<file path="src/rtl/fp_sub_seq_if.sv">
// Request/result bundle for the sequential single-precision subtractor.
// The master drives operands and start; the slave returns r with busy/done.
interface fp_sub_seq_if;
    logic        start;
    logic [31:0] a;
    logic [31:0] b;
    logic [31:0] r;
    logic        busy;
    logic        done;

    modport master (output start, a, b, input r, busy, done);
    modport slave  (input start, a, b, output r, busy, done);
endinterface

</file>
<file path="src/rtl/fp_sub_seq.sv">
// Multi-cycle IEEE-754 single-precision subtractor r = a - b.
// Each operation walks IDLE->ALIGN->ADDSUB->NORM->PACK and truncates toward zero.
module fp_sub_seq (
    input  logic         clk,
    input  logic         rst,
    fp_sub_seq_if.slave  bus
);
    typedef enum logic [2:0] {IDLE, ALIGN, ADDSUB, NORM, PACK} state_t;
    state_t state, state_nx;

    logic [31:0] opa, opb;        // opb already carries the inverted sign of b
    logic        xs, sub;
    logic [7:0]  xe;
    logic [26:0] xm, ym;          // {hidden, fraction, guard, round, sticky}
    logic [27:0] sum;
    logic        rs;
    logic [9:0]  ne;              // two's complement, range -26..256
    logic [23:0] nm;              // {hidden, fraction}; G/R/S dropped since truncation ignores them
    logic [31:0] r_q;
    logic        done_q;

    function automatic logic [4:0] lzc27(input logic [26:0] v);
        lzc27 = 5'd27;
        for (int i = 0; i <= 26; i++)
            if (v[i]) lzc27 = 5'(26 - i);
    endfunction

    // Alignment: the larger magnitude becomes x, y is shifted into the G/R/S window
    logic [30:0] mag_a, mag_b, mx, my;
    logic        swap, sx, sy;
    logic [26:0] sig_x, sig_y, ym_al;
    logic [7:0]  dif;
    logic [53:0] wide;

    always_comb begin
        mag_a = (opa[30:23] == 8'd0) ? 31'd0 : opa[30:0];
        mag_b = (opb[30:23] == 8'd0) ? 31'd0 : opb[30:0];
        swap  = mag_b > mag_a;
        mx    = swap ? mag_b : mag_a;
        my    = swap ? mag_a : mag_b;
        sx    = swap ? opb[31] : opa[31];
        sy    = swap ? opa[31] : opb[31];
        sig_x = {|mx[30:23], mx[22:0], 3'b000};
        sig_y = {|my[30:23], my[22:0], 3'b000};
        dif   = mx[30:23] - my[30:23];
        wide  = {sig_y, 27'd0} >> dif;
        if (dif >= 8'd27)
            ym_al = {26'd0, |sig_y};
        else
            ym_al = {wide[53:28], wide[27] | (|wide[26:0])};
    end

    // Normalisation: carry-out shifts right, otherwise shift left by leading zeros
    logic [4:0]  lz;
    logic [23:0] nm_nx;
    logic [9:0]  ne_nx;

    always_comb begin
        lz = lzc27(sum[26:0]);
        if (sum[27]) begin
            nm_nx = 24'(sum >> 4);
            ne_nx = {2'b00, xe} + 10'd1;
        end else begin
            nm_nx = 24'((sum[26:0] << lz) >> 3);
            ne_nx = {2'b00, xe} - {5'd0, lz};
        end
    end

    logic [31:0] r_nx;

    always_comb begin
        if (!nm[23])
            r_nx = 32'h0000_0000;
        else if ($signed(ne) >= 10'sd255)
            r_nx = {rs, 8'hFF, 23'd0};
        else if ($signed(ne) <= 10'sd0)
            r_nx = {rs, 31'd0};
        else
            r_nx = {rs, ne[7:0], nm[22:0]};
    end

    always_ff @(posedge clk or posedge rst) begin
        if (rst) state <= IDLE;
        else     state <= state_nx;
    end

    always_comb begin
        state_nx = state;
        case (state)
            IDLE:    if (bus.start) state_nx = ALIGN;
            ALIGN:   state_nx = ADDSUB;
            ADDSUB:  state_nx = NORM;
            NORM:    state_nx = PACK;
            PACK:    state_nx = IDLE;
            default: state_nx = IDLE;
        endcase
    end

    always_ff @(posedge clk or posedge rst) begin
        if (rst) begin
            opa    <= '0;
            opb    <= '0;
            xs     <= 1'b0;
            sub    <= 1'b0;
            xe     <= '0;
            xm     <= '0;
            ym     <= '0;
            sum    <= '0;
            rs     <= 1'b0;
            ne     <= '0;
            nm     <= '0;
            r_q    <= '0;
            done_q <= 1'b0;
        end else begin
            done_q <= 1'b0;
            case (state)
                IDLE: if (bus.start) begin
                    opa <= bus.a;
                    opb <= {~bus.b[31], bus.b[30:0]};
                end
                ALIGN: begin
                    xe  <= mx[30:23];
                    xm  <= sig_x;
                    ym  <= ym_al;
                    xs  <= sx;
                    sub <= sx ^ sy;
                end
                ADDSUB: begin
                    sum <= sub ? ({1'b0, xm} - {1'b0, ym}) : ({1'b0, xm} + {1'b0, ym});
                    rs  <= (sub && (xm == ym)) ? 1'b0 : xs;
                end
                NORM: begin
                    nm <= nm_nx;
                    ne <= ne_nx;
                end
                PACK: begin
                    r_q    <= r_nx;
                    done_q <= 1'b1;
                end
                default: ;
            endcase
        end
    end

    assign bus.r    = r_q;
    assign bus.done = done_q;
    assign bus.busy = (state != IDLE);
endmodule

</file>
<file path="src/flat_wrapper.sv">
// flat-port wrapper written by rule: the top's interface ports become plain ports
module fp_sub_seq_flat 
  (clk, rst, bus_start, bus_a, bus_b, bus_r, bus_busy, bus_done);
  fp_sub_seq_if bus_i ();
  input  logic clk;
  input  logic rst;
  input wire logic [$bits(bus_i.start)-1:0] bus_start;
  input wire logic [$bits(bus_i.a)-1:0] bus_a;
  input wire logic [$bits(bus_i.b)-1:0] bus_b;
  output wire logic [$bits(bus_i.r)-1:0] bus_r;
  output wire logic [$bits(bus_i.busy)-1:0] bus_busy;
  output wire logic [$bits(bus_i.done)-1:0] bus_done;
  assign bus_i.start = bus_start;
  assign bus_i.a = bus_a;
  assign bus_i.b = bus_b;
  assign bus_r = bus_i.r;
  assign bus_busy = bus_i.busy;
  assign bus_done = bus_i.done;
  fp_sub_seq u_core (.clk(clk), .rst(rst), .bus(bus_i));
endmodule
</file>
<file path="config.mk">
export PLATFORM = ihp-sg13g2
export DESIGN_NAME = fp_sub_seq_flat
export DESIGN_NICKNAME = d
export VERILOG_FILES = /design/src/rtl/fp_sub_seq_if.sv /design/src/rtl/fp_sub_seq.sv /design/src/flat_wrapper.sv
export SDC_FILE = /design/constraint.sdc
export NUM_CORES = 1
export LEC_CHECK = 0
export ABC_AREA = 1
export BUFFER_PORTS_ARGS = -buffer_cell sg13g2_buf_2
export CORE_ASPECT_RATIO = 2
export CORE_MARGIN = 25
export CORE_UTILIZATION = 50
export DETAILED_ROUTE_END_ITERATION = 8
export PLACE_DENSITY = 0.69
export SYNTH_ARGS = -nofsm -noshare
export SYNTH_HDL_FRONTEND = slang
export SYNTH_SLANG_ARGS = --single-unit
</file>
<file path="constraint.sdc">
create_clock -name clk -period 9.8 [get_ports clk]
set_clock_uncertainty 0.15 [all_clocks]
set_input_delay 0.98 -clock clk [delete_from_list [all_inputs] [get_ports clk]]
set_output_delay 0.98 -clock clk [all_outputs]
set_load 0.01 [all_outputs]
</file>
Word level (Yosys, flattened, before mapping). Index checks and enable logic that the tools add are counted.

Output and inout bits: 34. Input port bits: 67. Flip-flop bits (word level): 224. Memory bits (writable): 0. Latch bits: 0. Memory bits (read-only): 0. Memories: 0. Logic and storage cells: 88.

Shift operators: 2. Order comparisons: 4. Divide/modulo/power cells: 0. Reduce and logical (&&, ||, !) cells: 10. Bitwise logic cells: 3. Multiplexer cells: 44. Add/subtract/negate cells: 5. Multipliers: 0. Eq/ne operators: 6.

Operators with widths (count): $mux 31 (6); $mux 5 (26); $shr 54x8->54 (1); $mux 32 (1); $gt 31x31->1 (1); $reduce_or 31->1 (1); $add 27x27->28 (1); $mux 28 (1); $sub 27x27->28 (1); $eq 27x27->1 (1); $mux 27 (1); $reduce_or 27->1 (1); $shl 27x5->27 (1); $mux 24 (1); $logic_not 8->1 (2); $reduce_or 8->1 (2); $pmux 3 s4 (1); $ge 10x9->1 const B (1); $le 10x1->1 const B (1); $mux 10 (1); $add 8x1->9 const B (1); $sub 8x5->9 (1); $ge 8x5->1 const B (1); $sub 8x8->8 (1); 13 further kinds (18).

Logic depth before layout (Yosys ltp). Gate-level depths: netlist (run 1).

Word-level depth: 29. Gate-level depth with buffers: 55. Depth with buffers taken out: 51.

Worst setup path before layout (run 1). Ideal clock, no wire load.

Path type: register -> register. Start point: register u_core.opb[27]. End point: register u_core.ym[0]. Stages on the path, launching flop included: 48. Period minus slack after synthesis: 3.291 ns. Data arrival time: 3.023 ns. Slack: 6.509 ns. Cell sequence: dfrbpq_1 -> buf_8 -> nor2_2 -> nand2_2 -> nor2_2 -> buf_8 -> nor2b_2 -> a22oi_1 -> nand2_2 -> nand2b_2 -> nor2_2 -> nand2_2 -> nand2_2 -> nand2_2 -> nand2_2 -> nand2_2 -> nand2_2 -> nand2_2 -> [... 12 more ...] -> nand2_2 -> nand2_2 -> nand2_2 -> buf_16 -> buf_16 -> nand3_1 -> nand3_1 -> nand3_1 -> nand3_1 -> nand2_2 -> nand2_2 -> nor2_2 -> nor2b_2 -> nand2_2 -> nand2_2 -> nand2_2 -> nand2_2 -> nand2_2.

Word-level cells in the longest chain between the ends: 9. Elaborated cells between the ends (all ways): 13. Those cells by class: add/sub (1); order compare (2); shift (1); mux (4); bitwise (1); reduce/logical (4).

RTL lines: start: declaration (RTL line fp_sub_seq.sv:11) `logic [31:0] opa, opb;`; start signal: assignment (RTL line fp_sub_seq.sv:119) `opb <= {~bus.b[31], bus.b[30:0]};`; $logic_not 8->1 (RTL line fp_sub_seq.sv:37) `mag_b = (opb[30:23] == 8'd0) ? 31'd0 : opb[30:0];`; $mux 31 * (RTL line fp_sub_seq.sv:37); $gt 31x31->1 (RTL line fp_sub_seq.sv:38) `swap = mag_b > mag_a;`; $mux 31 (on tied branches) (RTL line fp_sub_seq.sv:39, fp_sub_seq.sv:40); $sub 8x8->8 or $reduce_or 8->1 (tied branches) (RTL line fp_sub_seq.sv:45, fp_sub_seq.sv:44); $shr 54x8->54 (RTL line fp_sub_seq.sv:46) `wide = {sig_y, 27'd0} >> dif;`; $reduce_or 27->1 (RTL line fp_sub_seq.sv:50) `ym_al = {wide[53:28], wide[27] | (|wide[26:0])};`; $or 1x1->1 (RTL line fp_sub_seq.sv:50); $mux 27 * (RTL line fp_sub_seq.sv:47) `if (dif >= 8'd27)`; end signal: assignment (RTL line fp_sub_seq.sv:124) `ym <= ym_al;`; end: declaration (RTL line fp_sub_seq.sv:14) `logic [26:0] xm, ym;`.

Mark *: on every way between the ends. The rest lies on a longest branch, timed or not. A chain may end at the register's enable or synchronous reset.

Worst setup path after layout (run 1).
Start point: register u_core.opa[23]. End point: register u_core.ym[0].

Word-level cells in the longest chain between the ends: 9. Elaborated cells between the ends (all ways): 13. Those cells by class: add/sub (1); order compare (2); shift (1); mux (4); bitwise (1); reduce/logical (4).

RTL lines: start: declaration (RTL line fp_sub_seq.sv:11); start signal: assignment (RTL line fp_sub_seq.sv:118) `opa <= bus.a;`; $logic_not 8->1 (RTL line fp_sub_seq.sv:36) `mag_a = (opa[30:23] == 8'd0) ? 31'd0 : opa[30:0];`; $mux 31 * (RTL line fp_sub_seq.sv:36); $gt 31x31->1 (RTL line fp_sub_seq.sv:38); $mux 31 (on tied branches) (RTL line fp_sub_seq.sv:39, fp_sub_seq.sv:40); $sub 8x8->8 or $reduce_or 8->1 (tied branches) (RTL line fp_sub_seq.sv:45, fp_sub_seq.sv:44); $shr 54x8->54 (RTL line fp_sub_seq.sv:46); $reduce_or 27->1 (RTL line fp_sub_seq.sv:50); $or 1x1->1 (RTL line fp_sub_seq.sv:50); $mux 27 * (RTL line fp_sub_seq.sv:47).

Marks and branches as above.

==> metrics, run 1 <==
vias in the first global route 14,065; Die H 390 microns; R2R cell count 46; Initial Utilization 50.7%; synth unique cells 37; share of layout cells above drive strength 1 11.2%; Core Box Area 57,000 sq um; Final Net Count 2,453; hold path startpoint u_core.bus.r[22]$_DFFE_PP0P_; DRT Pass-1 Iters 5; post-DP HPWL 54,300 microns; # diodes 0; Setup crit end kind flop; final wirelength 63,400 microns; io pins 101; Worst EP arrival 4.86 ns; global-route wire length before repair 96,100 microns; Resize count post-CTS 0; Worst-Margin Slew 0.447 ns; hold buffers post-CTS 0; final critical-path required period 4.87 ns; register area share after synthesis 38.0%; critical path class flop to flop; Hold Path Stages 2; post-CTS setup buffers 0; die width 220 microns; Worst Path Max Fanout 8; RR Startpoint u_core.opa[23]$_DFFE_PP0P_; standard-cell rows 89; GRT Total Usage 9.64%; Mapped Nets 2,298; non-filler cells, final 2,384; RSZ-0062 raised after global routing no; Detailed Route Iter0 Violations 1,394; final worst-path cycle share 49.7%; max-fanout violation count 0; Mapped Area 28,900 sq um; Final Wtd Congestion 0.598; Post-Syn Instances 2,231; Tapcells 0; Primary FF master, synth dfrbpq_1; Critical Path RT 9.79 ns; Root Buffer buf_16; most frequent cell on the critical path nand2_2; syn avg cell area 13.0 sq um; drt via density 6.53; Area Growth Syn to Fin 6.65%; Max Freq 206 MHz; routed len/inst 26.6 microns; startpoint types flop; drt drc 0; H-tree levels 2; Hold Crit Endpoint u_core.bus.r[22]$_DFFE_PP0P_; reg-to-reg critical path endpoint u_core.ym[0]$_DFFE_PP0P_; Yosys warning total 1; cell count after placement 2,351; slack of the worst reg-to-reg path 4.93 ns; port bufs 100; final hold vios 0; CTS sink cnt 224; CTS tree built; FF+latch count, synth 224; global route overflow 0; MaxCap Viol Count 0; outcome finished, final reports clean; Slew Limit Fails 0; maximum number of pins on one net before global-route repair 9; clock buffer depth 3; Antenna Violating Nets Remaining 0; clock buffer count from CTS 33; min-delay worst type flop to flop; Critical-path top delay cell dfrbpq_1; clk slew on worst S/H paths 0.02 ns; most frequent cells in the layout 334 x nand2_1, 258 x o21ai_1, 230 x inv_1; final setup fails 0; Relative slew margins 82.2%; most common cell after layout, fill and taps aside nand2_1; initial antenna violation count 0; Setup TNS 0 ns; Die Area 85,800 sq um; DR vias 15,574; Largest stage delay, worst path 0.27 ns; clock latency on the worst-skew pair 0.25 ns
cell type report:
cell class,instances,area (sq um)
Clock buffer,33,1500
Fill cell,3337,26200
Inverter,247,1400
Multi-Input combinational cell,1594,14700
Sequential cell,224,11000
Timing Repair Buffer,286,2260
Yosys cell counts (19+ instances only):
cell type | number | area share, %
nand2_1 | 334 | 8.4
o21ai_1 | 258 | 8.1
inv_1 | 230 | 4.3
dfrbpq_1 | 224 | 38
nor2_1 | 220 | 5.5
nand3_1 | 198 | 6.2
a21oi_1 | 176 | 5.5
buf_1 | 111 | 2.8
nand2_2 | 77 | 2.9
mux2_1 | 53 | 3.3
a22oi_1 | 51 | 1.9
nand2b_1 | 29 | 0.91
nor3_1 | 26 | 0.82
xnor2_1 | 26 | 1.3
nor2_2 | 22 | 0.83
buf_2 | 19 | 0.60
xor2_1 | 19 | 0.95
logic make-up (layout without fill, tap and decap cells):
| group | Yosys count | after routing | share of synthesized area (%) |
|---|---|---|---|
| AO/OA/AOI/OAI | 504 | 504 | 16.4 |
| XOR/XNOR | 45 | 45 | 2.26 |
| buffers and inverters | 413 | 566 | 11.2 |
| flip-flops | 224 | 224 | 38.0 |
| multiplexers | 53 | 53 | 3.33 |
| AND/OR/NAND/NOR | 992 | 992 | 28.9 |
flip-flops by register name, indices dropped and copies added (netlist names), 3 cells and up:
name	count
u_core.nm	24
u_core.opa	32
u_core.xm	24
u_core.sum	28
u_core.ne	10
u_core.opb	32
u_core.bus.r	32
u_core.state	3
u_core.ym	27
u_core.xe	8
per-stage QoR:
stage	instance area (sq um)	hold slack (ns)	util, %	setup WS [ns]
final	30800	0.139	54.1	4.93
after CTS	30800	0.139	54.1	4.98
after floorplan	28900	0.118	-	4.67
after global placement	29300	0.126	51.5	5.15
after global routing	30800	0.156	54.1	4.56
after detailed placement	29300	0.131	51.5	5.01
worst max path at each step:
stage                                          start                   endpoint  cells after the start
after floorplan                                  rst  u_core.bus.done$_DFF_PP0_                      1
after global placement    u_core.opa[25]$_DFFE_PP0P_   u_core.ym[0]$_DFFE_PP0P_                     46
after detailed placement  u_core.opa[23]$_DFFE_PP0P_   u_core.ym[0]$_DFFE_PP0P_                     46
after CTS                 u_core.opa[23]$_DFFE_PP0P_   u_core.ym[0]$_DFFE_PP0P_                     46
after global routing      u_core.opa[25]$_DFFE_PP0P_   u_core.ym[0]$_DFFE_PP0P_                     46
final                     u_core.opa[23]$_DFFE_PP0P_   u_core.ym[0]$_DFFE_PP0P_                     46
worst max-delay path, delay by kind of cell, from the launching register on:
kind / cells / cell delay (ns)
buffers and inverters: 8 / 1.26
DFF: 1 / 0.27
AOI/OAI and AO/OA: 2 / 0.22
and+or+nand+nor: 36 / 2.83
metal layers:
layer | up-vias | global-route usage (%) | routed length, microns
Metal3 | 904 | 10.5 | 19700
Metal2 | 6849 | 27.3 | 34300
Metal1 | 7810 | - | -
Metal4 | 11 | 2.86 | 9380
Metal5 | - | 0 | 20
Power of run 1 is left out: the tool's default activity adds up to more than one toggle a clock period on the data nets, which glitch-free logic cannot reach.
==> inputs of run 2 (changes only) <==
- clock period: 9.8 -> 5 ns (I/O delays scaled with it)
==> metrics, run 2 (synthesized netlist as in run 1, its figures left out) <==
non-filler cells, final 2,388 (was 2,384); vias in the first global route 13,713 (was 14,065); Relative slew margins 82.7% (was 82.2%); maximum number of pins on one net before global-route repair 9 (unchanged); global-route wire length before repair 95,300 microns (was 96,100 microns); most frequent cell on the critical path nand2_2 (unchanged); clock buffer depth 3 (unchanged); Resize count post-CTS 0 (unchanged); startpoint types flop (unchanged); final setup fails 0 (unchanged); Root Buffer buf_16 (unchanged); CTS sink cnt 224 (unchanged); Largest stage delay, worst path 0.24 ns (was 0.27 ns); final critical-path required period 4.49 ns (was 4.87 ns); # diodes 0 (unchanged); Worst-Margin Slew 0.434 ns (was 0.447 ns); Die Area 85,800 sq um (unchanged); clk slew on worst S/H paths 0.02 ns (about the same); post-CTS setup buffers 0 (unchanged); standard-cell rows 89 (unchanged); critical path class flop to flop (unchanged); Layout Utilization 54.2% (was 54.1%); CTS tree built (unchanged); post-DP HPWL 53,800 microns (was 54,300 microns); Top Layer Used Metal5 (unchanged); Initial Utilization 50.7% (unchanged); final hold vios 0 (unchanged); CP top delay family simple AND/OR/NAND/NOR gates (unchanged); Critical-path top delay cell nor3_2 (was dfrbpq_1); Antenna Violating Nets Remaining 0 (unchanged); Tapcells 0 (unchanged); DRT Pass-1 Iters 7 (was 5); Die H 390 microns (unchanged); most common cell after layout, fill and taps aside nand2_1 (unchanged); min-delay worst type flop to flop (unchanged); io pins 101 (unchanged); final worst-path cycle share 89.7% (was 49.7%); DR vias 15,395 (was 15,574); MaxCap Viol Count 0 (unchanged); Detailed Route Iter0 Violations 1,277 (was 1,394); drt via density 6.45 (was 6.53); clock buffer count from CTS 33 (unchanged); initial antenna violation count 0 (unchanged); Max Freq 223 MHz (was 206 MHz); global route overflow 0 (unchanged); RSZ-0062 raised after global routing no (unchanged); Fillers 3,368 (was 3,337); Worst EP arrival 4.47 ns (was 4.86 ns); slack of the worst reg-to-reg path 0.51 ns (was 4.93 ns); port bufs 100 (unchanged); Worst Path Max Fanout 8 (unchanged); Critical Path RT 4.99 ns (was 9.79 ns); Final Wtd Congestion 0.576 (was 0.598); wl on Metal2 35,100 microns (was 34,300 microns); Core Box Area 57,000 sq um (unchanged); Setup TNS 0 ns (unchanged); max-fanout violation count 0 (unchanged); Setup crit end kind flop (unchanged); Slew Limit Fails 0 (unchanged); share of layout cells above drive strength 1 11.4% (was 11.2%); drt drc 0 (unchanged); routed len/inst 26.4 microns (was 26.6 microns); H-tree levels 2 (unchanged); Final Net Count 2,457 (was 2,453); Metal3 WL post-DR 19,200 microns (was 19,700 microns); Metal4 routed WL 8670 microns (was 9380 microns); hold buffers post-CTS 0 (unchanged); die width 220 microns (unchanged); GRT Total Usage 9.58% (was 9.64%); Area Growth Syn to Fin 6.84% (was 6.65%); outcome finished, final reports clean (unchanged); Bufs and invs on worst path 7 (was 8); clock latency on the worst-skew pair 0.26 ns (was 0.25 ns); cell count after placement 2,355 (was 2,351); most frequent cells in the layout 334 x nand2_1, 258 x o21ai_1, 230 x inv_1 (unchanged); final wirelength 63,000 microns (was 63,400 microns)
-- run 2: metal layers --
| metal | track usage, % | up-vias |
|---|---|---|
| Metal4 | 2.38 | 8 |
| Metal3 | 10.1 | 868 |
| Metal1 | - | 7817 |
| Metal5 | 0 | - |
| Metal2 | 27.9 | 6702 |
-- run 2: path summary, 6_finish.rpt --
check	startpoint	to	cells past startpoint
worst max-delay path	u_core.opa[30]$_DFFE_PP0P_	u_core.ym[0]$_DFFE_PP0P_	47
worst min-delay path	u_core.bus.r[7]$_DFFE_PP0P_	u_core.bus.r[7]$_DFFE_PP0P_	2
worst max register to register	u_core.opa[30]$_DFFE_PP0P_	u_core.ym[0]$_DFFE_PP0P_	47
worst min register to register	u_core.bus.r[7]$_DFFE_PP0P_	u_core.bus.r[7]$_DFFE_PP0P_	2
max in group asynchronous	rst	u_core.opa[28]$_DFFE_PP0P_	7
min in group asynchronous	rst	u_core.bus.r[11]$_DFFE_PP0P_	2
-- run 2: tightest hold or removal path, stage by stage (launching register included) --
cell and delay, ns:
dfrbpq_1 0.17, nand2_1 0.04, o21ai_1 0.04
-- run 2: layout make-up --
cell class,instances,area (sq um),area share (%)
clock buffer,33,1500,4.85
inverter,247,1400,4.53
multi-input combinational,1594,14700,47.6
sequential,224,11000,35.5
timing repair buffer,290,2310,7.48
-- run 2: stage by stage --
step                cell area [sq um]  hold slack (ns)  worst slack (ns)
finish                          30900            0.136             0.514
global route                    30900            0.156             0.189
CTS                             30900            0.138             0.550
detailed placement              29400            0.130             0.569
global placement                29400            0.126             0.660
floorplan                       28900            0.118             0.351
Power of run 2 is left out for the same reason.
